### config.mk
export PLATFORM = ihp-sg13g2
export DESIGN_NAME = sensor_packet_framer
export DESIGN_NICKNAME = d
export VERILOG_FILES = /design/src/rtl/sensor_packet_framer.sv
export SDC_FILE = /design/constraint.sdc
export NUM_CORES = 1
export LEC_CHECK = 0
export BUFFER_PORTS_ARGS = -buffer_cell sg13g2_buf_2
export CAP_MARGIN = 20
export CORE_AREA = 24 24 168 171
export DETAILED_ROUTE_END_ITERATION = 10
export DIE_AREA = 0 0 192 195
export GPL_ROUTABILITY_DRIVEN = 0
export PLACE_DENSITY = 0.57
export SYNTH_ARGS = -nofsm -noshare
export SYNTH_HDL_FRONTEND = slang
export SYNTH_SLANG_ARGS = --single-unit
### constraint.sdc
create_clock -name clk -period 1.5 [get_ports clk]
set_input_delay 0.15 -clock clk [delete_from_list [all_inputs] [get_ports clk]]
set_output_delay 0.15 -clock clk [all_outputs]
set_load 0.01 [all_outputs]
### src/rtl/sensor_packet_framer.sv
// sensor_packet_framer: periodic snapshot of the counting and duty-cycle results,
// framed as HEADER, SEQ, CC, DC, CHK and sent one byte at a time over a tx_start/tx_ready link.
module sensor_packet_framer #(
    parameter int unsigned PERIOD_CYCLES = 100_000_000,
    parameter logic [7:0]  HEADER        = 8'hA5,
    parameter int unsigned ACK_TIMEOUT   = 1024
) (
    input  logic       clk,
    input  logic       rst,
    input  logic       enable,
    input  logic [7:0] cc_value,
    input  logic [7:0] dc_value,
    input  logic       tx_ready,
    output logic [7:0] tx_data,
    output logic       tx_start,
    output logic       busy,
    output logic       overrun,
    output logic       ack_err
);

    localparam int unsigned TW = $clog2(PERIOD_CYCLES);
    localparam int unsigned AW = $clog2(ACK_TIMEOUT + 1);
    localparam logic [TW-1:0] TIMER_LAST = TW'(PERIOD_CYCLES - 1);
    localparam logic [AW-1:0] ACK_LAST   = AW'(ACK_TIMEOUT - 1);

    typedef enum logic [1:0] {
        IDLE,
        SEND,
        WAIT_ACK,
        WAIT_DONE
    } state_t;

    state_t        state_q;
    state_t        state_d;
    logic [TW-1:0] timer;
    logic          tick;
    logic [AW-1:0] ack_cnt;
    logic          ack_expired;
    logic [2:0]    idx;
    logic          last_byte;
    logic [7:0]    seq;
    logic [7:0]    cc_snap;
    logic [7:0]    dc_snap;
    logic [7:0]    chk;
    logic [7:0]    pkt_byte;

    logic capture;
    logic load_byte;
    logic next_byte;
    logic pkt_done;
    logic ack_fail;

    assign tick        = (timer == TIMER_LAST);
    assign ack_expired = tx_ready && (ack_cnt == ACK_LAST);
    assign last_byte   = (idx == 3'd4);
    assign chk         = HEADER + seq + cc_snap + dc_snap;
    assign busy        = (state_q != IDLE);

    // Interval timer: free-runs while enabled, wraps after the tick cycle.
    always_ff @(posedge clk or negedge rst) begin
        if (!rst) begin
            timer <= '0;
        end else if (!enable || tick) begin
            timer <= '0;
        end else begin
            timer <= timer + 1'b1;
        end
    end

    // State register.
    always_ff @(posedge clk or negedge rst) begin
        if (!rst) begin
            state_q <= IDLE;
        end else begin
            state_q <= state_d;
        end
    end

    // Next-state logic; a timed-out acknowledge is treated as a sent byte.
    always_comb begin
        state_d = state_q;
        unique case (state_q)
            IDLE: begin
                if (tick) begin
                    state_d = SEND;
                end
            end
            SEND: begin
                if (tx_ready) begin
                    state_d = WAIT_ACK;
                end
            end
            WAIT_ACK: begin
                if (!tx_ready || ack_expired) begin
                    state_d = WAIT_DONE;
                end
            end
            WAIT_DONE: begin
                if (tx_ready) begin
                    state_d = last_byte ? IDLE : SEND;
                end
            end
            default: state_d = IDLE;
        endcase
    end

    // Per-state control strobes for the datapath registers.
    always_comb begin
        capture   = 1'b0;
        load_byte = 1'b0;
        next_byte = 1'b0;
        pkt_done  = 1'b0;
        ack_fail  = 1'b0;
        unique case (1'b1)
            (state_q == IDLE):     capture   = tick;
            (state_q == SEND):     load_byte = tx_ready;
            (state_q == WAIT_ACK): ack_fail  = ack_expired;
            (state_q == WAIT_DONE): begin
                next_byte = tx_ready && !last_byte;
                pkt_done  = tx_ready && last_byte;
            end
            default: ;
        endcase
    end

    // Byte selector for the packet currently in flight.
    always_comb begin
        unique case (idx)
            3'd0:    pkt_byte = HEADER;
            3'd1:    pkt_byte = seq;
            3'd2:    pkt_byte = cc_snap;
            3'd3:    pkt_byte = dc_snap;
            default: pkt_byte = chk;
        endcase
    end

    // Snapshot of the sensor results, taken only when a packet starts.
    always_ff @(posedge clk or negedge rst) begin
        if (!rst) begin
            cc_snap <= '0;
            dc_snap <= '0;
        end else if (capture) begin
            cc_snap <= cc_value;
            dc_snap <= dc_value;
        end
    end

    // Byte index within the packet.
    always_ff @(posedge clk or negedge rst) begin
        if (!rst) begin
            idx <= '0;
        end else if (capture) begin
            idx <= '0;
        end else if (next_byte) begin
            idx <= idx + 3'd1;
        end
    end

    // Transmit register and one-cycle start pulse.
    always_ff @(posedge clk or negedge rst) begin
        if (!rst) begin
            tx_data  <= '0;
            tx_start <= 1'b0;
        end else begin
            tx_start <= load_byte;
            if (load_byte) begin
                tx_data <= pkt_byte;
            end
        end
    end

    // Acknowledge watchdog, restarted on every byte launch.
    always_ff @(posedge clk or negedge rst) begin
        if (!rst) begin
            ack_cnt <= '0;
        end else if (load_byte) begin
            ack_cnt <= '0;
        end else if (state_q == WAIT_ACK && !ack_expired) begin
            ack_cnt <= ack_cnt + 1'b1;
        end
    end

    // Sequence number advances once per completed packet, wrapping at 8 bits.
    always_ff @(posedge clk or negedge rst) begin
        if (!rst) begin
            seq <= '0;
        end else if (pkt_done) begin
            seq <= seq + 8'd1;
        end
    end

    // Sticky error flags, cleared only by reset.
    always_ff @(posedge clk or negedge rst) begin
        if (!rst) begin
            overrun <= 1'b0;
            ack_err <= 1'b0;
        end else begin
            if (tick && state_q != IDLE) begin
                overrun <= 1'b1;
            end
            if (ack_fail) begin
                ack_err <= 1'b1;
            end
        end
    end

endmodule

==> impl_metrics.toml, run 1 <==
[floorplan]
die_w_um = 192
dieArea_mm2 = 0.0374
rows = 38
ios = 32
tap-cell-count = 0
die_h_um = 195
start_util_pct = 39.0
placeableCoreArea_mm2 = 0.0207

[cells_and_area]
final_nets = 600
layout-drive-gt1-share_pct = 14.3
fin_util_pct = 46.1
area_delta_synth_final_pct = 18.2
n_antenna_cell = 0
final_area_mm2 = 0.00954

[cts]
cts_tree = "done"
clk_latency_ps = 290
cts_root_buffer = "buf_8"
numCtsBuffers = 17
clk_pin_slew_ps = 30
cts.sinks = 78
htreeDepth = 4
cts_buffer_depth = 2

[global_routing]
grt_pass1_wl_mm = 22.8
gr-total-overflow = 0
grt_max_degree = 17
gr-usage-all-layers_pct = 5.26
antenna_found_initial = 0
first_global_vias = 3638

[setup_path]
slowest_delay_ps = 210
critPathArrivalTime_ps = 1660
slowest_stage = "dfrbpq_2"
worstSetupStartpointType = "flip-flop"
endpoint_kind = "flip-flop"
path_cells = "o21ai_1 -> a221oi_1 -> buf_2 -> o21ai_1 -> buf_1 -> a21oi_2 -> or2_1 -> a221oi_1 -> nor3_1 -> nand3b_1"
cp_data_required_time_ps = 1660
cp_max_fo = 4
worstSetupPathType = "reg2reg"

[sta]
period_minus_slack_ps = 1500
rsz0062_at_grt = "true"
worst_pin_slew_ps = 380
timing.fmax_ghz = 0.667
setup_ws_ps = 0.760
drv_fanout = 1
hold-worst-slack_ps = 33.2
finalSetupViolations = 0
drv_slew = 0
period_share_pct = 99.9
finalHoldViolCount = 0
max-slew-margin-rel_pct = 84.9
fin_skew_ps = 5.77

[placement]
portBuffers = 31
dpl_worst_slack_ps = -35.2
dp_hpwl_mm = 11.0
place_area_mm2 = 0.00860

[routing]
dr_wl_metal4_um = 360
drt-total-wl_mm = 14.4
drc = 0
via_per_inst = 6.04
wire_per_inst_um = 24.8
drt-initial-drc-count = 178
wl_metal3_mm = 6.01
drt-metal2-wl_mm = 8.02
vias = 3506
ant_nets = 0
firstDrtPassIters = 4

[yosys]
synth_ff_type = "dfrbpq_1"
yosysTopAreaCell = "dfrbpq_1"
yosysSeqAreaShare_pct = 47.3
yosys-top-cells-count = "dfrbpq_1, nor2_1, xnor2_1"
syn-num-nets = 509
netlist_area_mm2 = 0.00807
yosysUniqueCellTypes = 31
synth_top_area_share_pct = 47.3
ys_top_cells_by_area = "dfrbpq_1, xnor2_1, nor2_1"
netlist_instances = 489
avgSynthCellArea_um2 = 16.5
ys_seq_elements = 78
ys_warn_count = 1
synth_most_common_cell = "dfrbpq_1"

[power]
leakage_nw = 750
totalPowerFinal_mw = 7.15
ir_drop_v = 0.00945
power_density_mw_per_mm2 = 749

[run_status]
outcome = "finished, violations left"
violations = "max-fanout violations"

[run]
drv_cap = 0

[hold_path]
hold_class = "in2reg"
==> worst max-delay path: cells and delay by family (launching register included) <==
| family | cells | cell delay [ps] |
|---|---|---|
| AOI/OAI and AO/OA | 5 | 640 |
| DFF | 1 | 210 |
| and+or+nand+nor | 3 | 290 |
| buffers and inverters | 2 | 230 |
==> cell type report <==
type	count	area (um2)
Multi-Input combinational cell	359	3930
Clock inverter	2	10.9
Sequential cell	78	3830
Clock buffer	17	749
Timing Repair Buffer	102	896
Inverter	22	120
Fill cell	1240	11100
==> sequential cells by signal (all words and copies together) (netlist names) <==
| name | count |
|---|---|
| dc_snap | 8 |
| seq | 8 |
| ack_err | 1 |
| timer | 27 |
| ack_cnt | 11 |
| overrun | 1 |
| cc_snap | 8 |
| idx | 3 |
| tx_data | 8 |
| state_q | 2 |
| tx_start | 1 |
==> layer usage <==
layer	track usage [%]	vias to the layer above	part of all wire, %
Metal1	-	1884	-
Metal2	13.2	1552	56
Metal3	8.28	70	42
Metal4	0	0	2.5
Metal5	0	-	0
==> report_power, final <==
| group | switching (mW) | total [mW] | internal (mW) |
|---|---|---|---|
| Clock | 0.683 | 2.28 | 1.60 |
| Combinational | 0.856 | 1.53 | 0.679 |
| Sequential | 0.135 | 3.33 | 3.20 |
==> stage by stage <==
stage          instances  setup TNS (ps)
3_3_place_gp         553               0
5_1_grt              580            -478
4_1_cts              577               0
6_report             580               0
3_5_place_dp         553           -78.5
2_1_floorplan        489           -11.6
==> timing repair <==
item	in CTS	in global routing
pin swaps	7	21
endpoints found under the setup margin	5	26
hold buffers	0	0
setup buffers	5	3
gates resized for setup	1	20
==> path summary, 6_finish.rpt <==
| kind | from | endpoint | slack (ps) | cells past startpoint |
|---|---|---|---|---|
| setup / recovery | cc_snap[0]$_DFFE_PN0P_ | tx_data[7]$_DFFE_PN0P_ | 0.8 | 10 |
| max in group asynchronous | rst | timer[6]$_DFF_PN0_ | 950 | 3 |
| setup reg to reg | cc_snap[0]$_DFFE_PN0P_ | tx_data[7]$_DFFE_PN0P_ | 0.8 | 10 |
| min in group asynchronous | rst | cc_snap[2]$_DFFE_PN0P_ | 230 | 2 |
| hold / removal | enable | timer[6]$_DFF_PN0_ | 30 | 2 |
| hold reg to reg | overrun$_DFFE_PN0P_ | overrun$_DFFE_PN0P_ | 280 | 1 |
==> cells in the final DEF, fill, tap and decap left out, types with 11 or more instances in the layout <==
cell type  synthesis  routed
buf_2              7      42
buf_16             0      16
nor3_1            14      11
mux2_1            21      21
a21oi_1           19      17
nand3_1           24      24
buf_1             20      54
and2_1            18      18
xor2_1            21      21
dfrbpq_1          78      73
o21ai_1           24      24
nand2_1           36      35
nor2_1            58      57
xnor2_1           54      54
inv_1             22      24
==> kinds of logic (layout without fill, tap and decap cells) <==
| group | count (synthesis) | after routing | synth area share (%) |
|---|---|---|---|
| buffers and inverters | 52 | 143 | 4.72 |
| XOR/XNOR | 75 | 75 | 13.5 |
| flip-flops | 78 | 78 | 47.3 |
| multiplexers | 21 | 21 | 4.72 |
| AO/OA/AOI/OAI | 67 | 67 | 8.65 |
| AND/OR/NAND/NOR | 196 | 196 | 21.1 |
Note: power is estimated with default switching activity, not from simulation.
==> run 2: changes to the inputs <==
RECOVER_POWER = 25   (was unset)
SETUP_SLACK_MARGIN = 0.02   (was unset)
==> impl_metrics.toml, run 2 (same netlist as run 1, synthesis figures left out) <==
[routing]
vias = 3652
drt-metal2-wl_mm = 7.83
drt-initial-drc-count = 150
via_per_inst = 5.90
firstDrtPassIters = 4
top_layer = "Metal5"
dr_wl_metal4_um = 247
drc = 0
ant_nets = 0
drt-total-wl_mm = 14.5
wire_per_inst_um = 23.4
wl_metal3_mm = 6.39

[run_status]
violations = "max-fanout violations, negative setup slack"
outcome = "finished, violations left"

[power]
seqPwrFrac_pct = 46.0
p_clk_share_pct = 33.1
ir_drop_v = 0.0188
leakage_nw = 735
power_density_mw_per_mm2 = 742
power_switching_mw = 1.72
p_int_mw = 5.58
combPwrFrac_pct = 20.9
switching_share_pct = 23.5

[cts]
cts_buffer_depth = 2
cts.sinks = 78
numCtsBuffers = 17
cts_root_buffer = "buf_8"
cts_tree = "done"
clk_latency_ps = 300
htreeDepth = 4
clk_pin_slew_ps = 30

[cells_and_area]
layout.cells.most_common = "buf_1"
seqCellArea_mm2 = 0.00383
area_delta_synth_final_pct = 21.9
multi_input_comb_area_mm2 = 0.00395
layout_common_cells = "buf_1, dfrbpq_1, nor2_1"
top_register = "timer"
fill_cells = 1224
layout-drive-gt1-share_pct = 15.5
largest_reg_flops = 27
final_nets = 626
top_regs = "timer x27, ack_cnt x11"
n_antenna_cell = 0

[setup_path]
rr_worst_depth = 9
cp_common_cell = "nand4_1"
critPathArrivalTime_ps = 1720
crit_family = "simple AND/OR/NAND/NOR gates"
rrSetupSlack_ps = -50
cp.buffers_inverters = 1
cp_max_fo = 3
endpoint_kind = "flip-flop"
cp_data_required_time_ps = 1670
crit-reg2reg-launch = "timer[3]$_DFF_PN0_"
slowest_delay_ps = 190
slowest_stage = "dfrbpq_1"
path_cells = "and4_1 -> nand4_1 -> buf_1 -> nor2_2 -> nand4_1 -> nor3_2 -> nand4_1 -> xor2_1 -> nor2_2"
worstSetupStartpointType = "flip-flop"
r2r_end = "timer[21]$_DFF_PN0_"
worstSetupPathType = "reg2reg"

[sta]
timing.fmax_ghz = 0.645
setup_ws_ps = -50.1
period_minus_slack_ps = 1550
fin_skew_ps = 13.9
fin_tns_setup_ps = -73.5
finalHoldViolCount = 0
hold-worst-slack_ps = 24.9
drv_slew = 0
rsz0062_at_grt = "true"
finalSetupViolations = 4
max-slew-margin-rel_pct = 85.0
worst_pin_slew_ps = 377
drv_fanout = 1
period_share_pct = 103

[floorplan]
die_w_um = 192
die_h_um = 195
tap-cell-count = 0
rows = 38
dieArea_mm2 = 0.0374
start_util_pct = 39.0
placeableCoreArea_mm2 = 0.0207
ios = 32

[hold_path]
hold_depth = 2
worstHoldStart = "enable"
hold_end = "timer[5]$_DFF_PN0_"
hold_class = "in2reg"

[global_routing]
gr-usage-all-layers_pct = 5.28
first_global_vias = 3706
grt_max_degree = 17
grt_pass1_wl_mm = 23.0
gr-total-overflow = 0
antenna_found_initial = 0

[placement]
dp_hpwl_mm = 11.0
portBuffers = 31

[run]
drv_cap = 0
-- run 2: cell count changes in the layout (fill, tap and decap cells not counted), moves of 2 or more --
cell	change
buf_1	+33
buf_2	+7
dfrbpq_1	-2
dfrbpq_2	+2
nand2_1	-3
nand2_2	+3
nor2_1	-2
nor2_2	+2
-- run 2: layer usage --
metal	global-route usage, %	up-vias
Metal1	-	1950
Metal5	0	-
Metal4	0.0468	2
Metal2	12.9	1641
Metal3	8.56	59
-- run 2: stage by stage --
stage	utilization [%]	setup WS, ps	instance area, um2	cells	power (mW)
floorplan	-	2.07	8100	489	4.35
finish	47.6	-50.1	9840	619	7.30
detailed placement	41.8	-80.7	8650	560	4.86
global placement	41.8	-22.1	8650	560	4.83
global route	47.6	-177	9840	619	7.62
CTS	46.3	0.368	9580	596	7.32
-- run 2: worst max path at each step --
stage | start | endpoint | slack (ps) | cells after the start
3_5_place_dp | dc_snap[1]$_DFFE_PN0P_ | tx_data[6]$_DFFE_PN0P_ | -80 | 10
2_1_floorplan | timer[3]$_DFF_PN0_ | timer[21]$_DFF_PN0_ | 2 | 9
5_1_grt | timer[3]$_DFF_PN0_ | timer[21]$_DFF_PN0_ | -180 | 9
4_1_cts | cc_snap[0]$_DFFE_PN0P_ | tx_data[6]$_DFFE_PN0P_ | 0.4 | 10
3_3_place_gp | cc_snap[0]$_DFFE_PN0P_ | tx_data[6]$_DFFE_PN0P_ | -20 | 10
6_report | timer[3]$_DFF_PN0_ | timer[21]$_DFF_PN0_ | -50 | 9
-- run 2: power by group through the flow --
stage / registers [mW] / clock network (mW) / logic (mW)
6_report: 3.36 / 2.41 / 1.53
4_1_cts: 3.36 / 2.44 / 1.52
3_3_place_gp: 3.37 / 0 / 1.46
2_1_floorplan: 3.31 / 0 / 1.04
3_5_place_dp: 3.37 / 0 / 1.49
5_1_grt: 3.38 / 2.54 / 1.70
-- run 2: cell type report --
| type | count | area share, % |
|---|---|---|
| repair buffers | 128 | 11.0 |
| clock inverters | 2 | 0.111 |
| multi-input cells | 359 | 40.1 |
| clock buffers | 30 | 8.57 |
| flip-flops and latches | 78 | 39.0 |
| inverters | 22 | 1.22 |
-- run 2: repair_timing --
| item | 4_1_cts | 5_1_grt |
|---|---|---|
| pin swaps | 10 | 15 |
| setup buffers | 4 | 24 |
| setup endpoints to repair | 6 | 33 |
| endpoints found under the hold margin | 0 | 1 |
| hold buffers | 0 | 1 |
| gates resized for setup | 10 | 23 |
==> run 3: changes to the inputs <==
CORE_AREA = 24 24 147 150   (was 24 24 168 171)
DIE_AREA = 0 0 171 174   (was 0 0 192 195)
PLACE_DENSITY = 0.75   (was 0.57)
==> impl_metrics.toml, run 3 (same netlist as run 1, synthesis figures left out) <==
[floorplan]
tap-cell-count = 0
die_h_um = 174
dieArea_mm2 = 0.0298
placeableCoreArea_mm2 = 0.0149
rows = 32
die_w_um = 171
start_util_pct = 54.3
ios = 32

[routing]
drt-total-wl_mm = 14.8
ant_nets = 0
drt-initial-drc-count = 206
drc = 0
wire_per_inst_um = 22.7
firstDrtPassIters = 4
via_per_inst = 5.90
vias = 3847

[cts]
cts.sinks = 78
numCtsBuffers = 17
cts_root_buffer = "buf_4"
htreeDepth = 4
clk_pin_slew_ps = 40
clk_latency_ps = 340
cts_tree = "done"
cts_buffer_depth = 2

[global_routing]
gr-total-overflow = 0
grt_max_degree = 17
first_global_vias = 3607
antenna_found_initial = 0
gr-usage-all-layers_pct = 6.34
grt_pass1_wl_mm = 22.1

[run_status]
violations = "max-fanout violations, negative setup slack"
outcome = "finished, violations left"

[power]
leakage_nw = 373
totalPowerFinal_mw = 6.42
ir_drop_v = 0.00878
power_density_mw_per_mm2 = 652

[sta]
fin_tns_setup_ps = -195
finalHoldViolCount = 0
hold-worst-slack_ps = 130
drv_slew = 0
fin_skew_ps = 6.88
period_minus_slack_ps = 1590
max-slew-margin-rel_pct = 84.1
setup_ws_ps = -90.8
worst_pin_slew_ps = 398
rsz0062_at_grt = "true"
timing.fmax_ghz = 0.629
period_share_pct = 106
drv_fanout = 1
finalSetupViolations = 7

[placement]
dpl_worst_slack_ps = -76.0
dp_hpwl_mm = 10.3
portBuffers = 31

[cells_and_area]
layout.cells.most_common = "buf_1"
top_register = "timer"
top_regs = "timer x27, ack_cnt x11"
layout_common_cells = "buf_1, dfrbpq_1, nor2_1"
final_nets = 659
n_antenna_cell = 0
largest_reg_flops = 27
fill_cells = 734
layout-drive-gt1-share_pct = 13.8
area_delta_synth_final_pct = 22.0
fin_util_pct = 66.2

[setup_path]
critPathArrivalTime_ps = 1810
worstSetupStartpointType = "flip-flop"
startpoint = "timer[0]$_DFF_PN0_"
endpoint_kind = "flip-flop"
cp_max_fo = 5
worstSetupPathType = "reg2reg"
crit-reg2reg-launch = "timer[0]$_DFF_PN0_"
cp_data_required_time_ps = 1720

[run]
drv_cap = 0

[hold_path]
hold_class = "in2async"
run 3: cell type report:
| type | instances | area [um2] | share of cell area, % |
|---|---|---|---|
| Multi-Input combinational cell | 359 | 3960 | 40.2 |
| Timing Repair Buffer | 161 | 1440 | 14.6 |
| Sequential cell | 78 | 3840 | 39.0 |
| Clock inverter | 2 | 10.9 | 0.111 |
| Inverter | 22 | 122 | 1.23 |
| Clock buffer | 30 | 486 | 4.94 |
run 3: what timing repair did:
| item | in CTS | in global routing |
|---|---|---|
| setup buffers | 10 | 41 |
| cloned | 0 | 0 |
| pin swaps | 10 | 23 |
| setup endpoints to repair | 4 | 29 |
| hold endpoints to repair | 17 | 3 |
| hold buffers | 15 | 3 |
| gates resized for setup | 6 | 29 |
run 3: through the flow:
stage,cell area (um2),cells
6_report,9850,652
5_1_grt,9850,652
4_1_cts,9390,608
3_5_place_dp,8550,551
3_3_place_gp,8550,551
2_1_floorplan,8100,489
run 3: where the power goes:
group,internal [mW],total (mW),switching [mW]
Clock,0.905,1.48,0.572
Sequential,3.19,3.35,0.153
Combinational,0.721,1.60,0.876
run 3: final timing paths:
check,cells after the start,slack (ps),end
setup reg to reg,19,-90,timer[0]$_DFF_PN0_
min in group clk,1,280,ack_err$_DFFE_PN0P_
hold / removal,1,130,idx[0]$_DFFE_PN0P_
hold reg to reg,1,280,ack_err$_DFFE_PN0P_
max in group asynchronous,3,820,dc_snap[1]$_DFFE_PN0P_
setup / recovery,19,-90,timer[0]$_DFF_PN0_
run 3: layer usage:
| metal | wire length [um] | up-vias | GRT usage (%) |
|---|---|---|---|
| Metal3 | 5920 | 115 | 9.53 |
| Metal5 | 29 | - | 0 |
| Metal1 | - | 2016 | - |
| Metal4 | 730 | 2 | 0.0883 |
| Metal2 | 8130 | 1714 | 16.4 |
run 3: critical path, stage by stage (launching register included):
cell and delay (ps):
dfrbpq_2 210, buf_1 90, buf_1 80, buf_1 70, buf_1 60, buf_1 60, buf_1 70, buf_1 70
buf_1 80, buf_1 80, buf_1 60, buf_1 60, buf_1 70, buf_1 70, buf_1 70, buf_1 60
buf_1 70, buf_1 60, buf_1 60, nor2_1 30
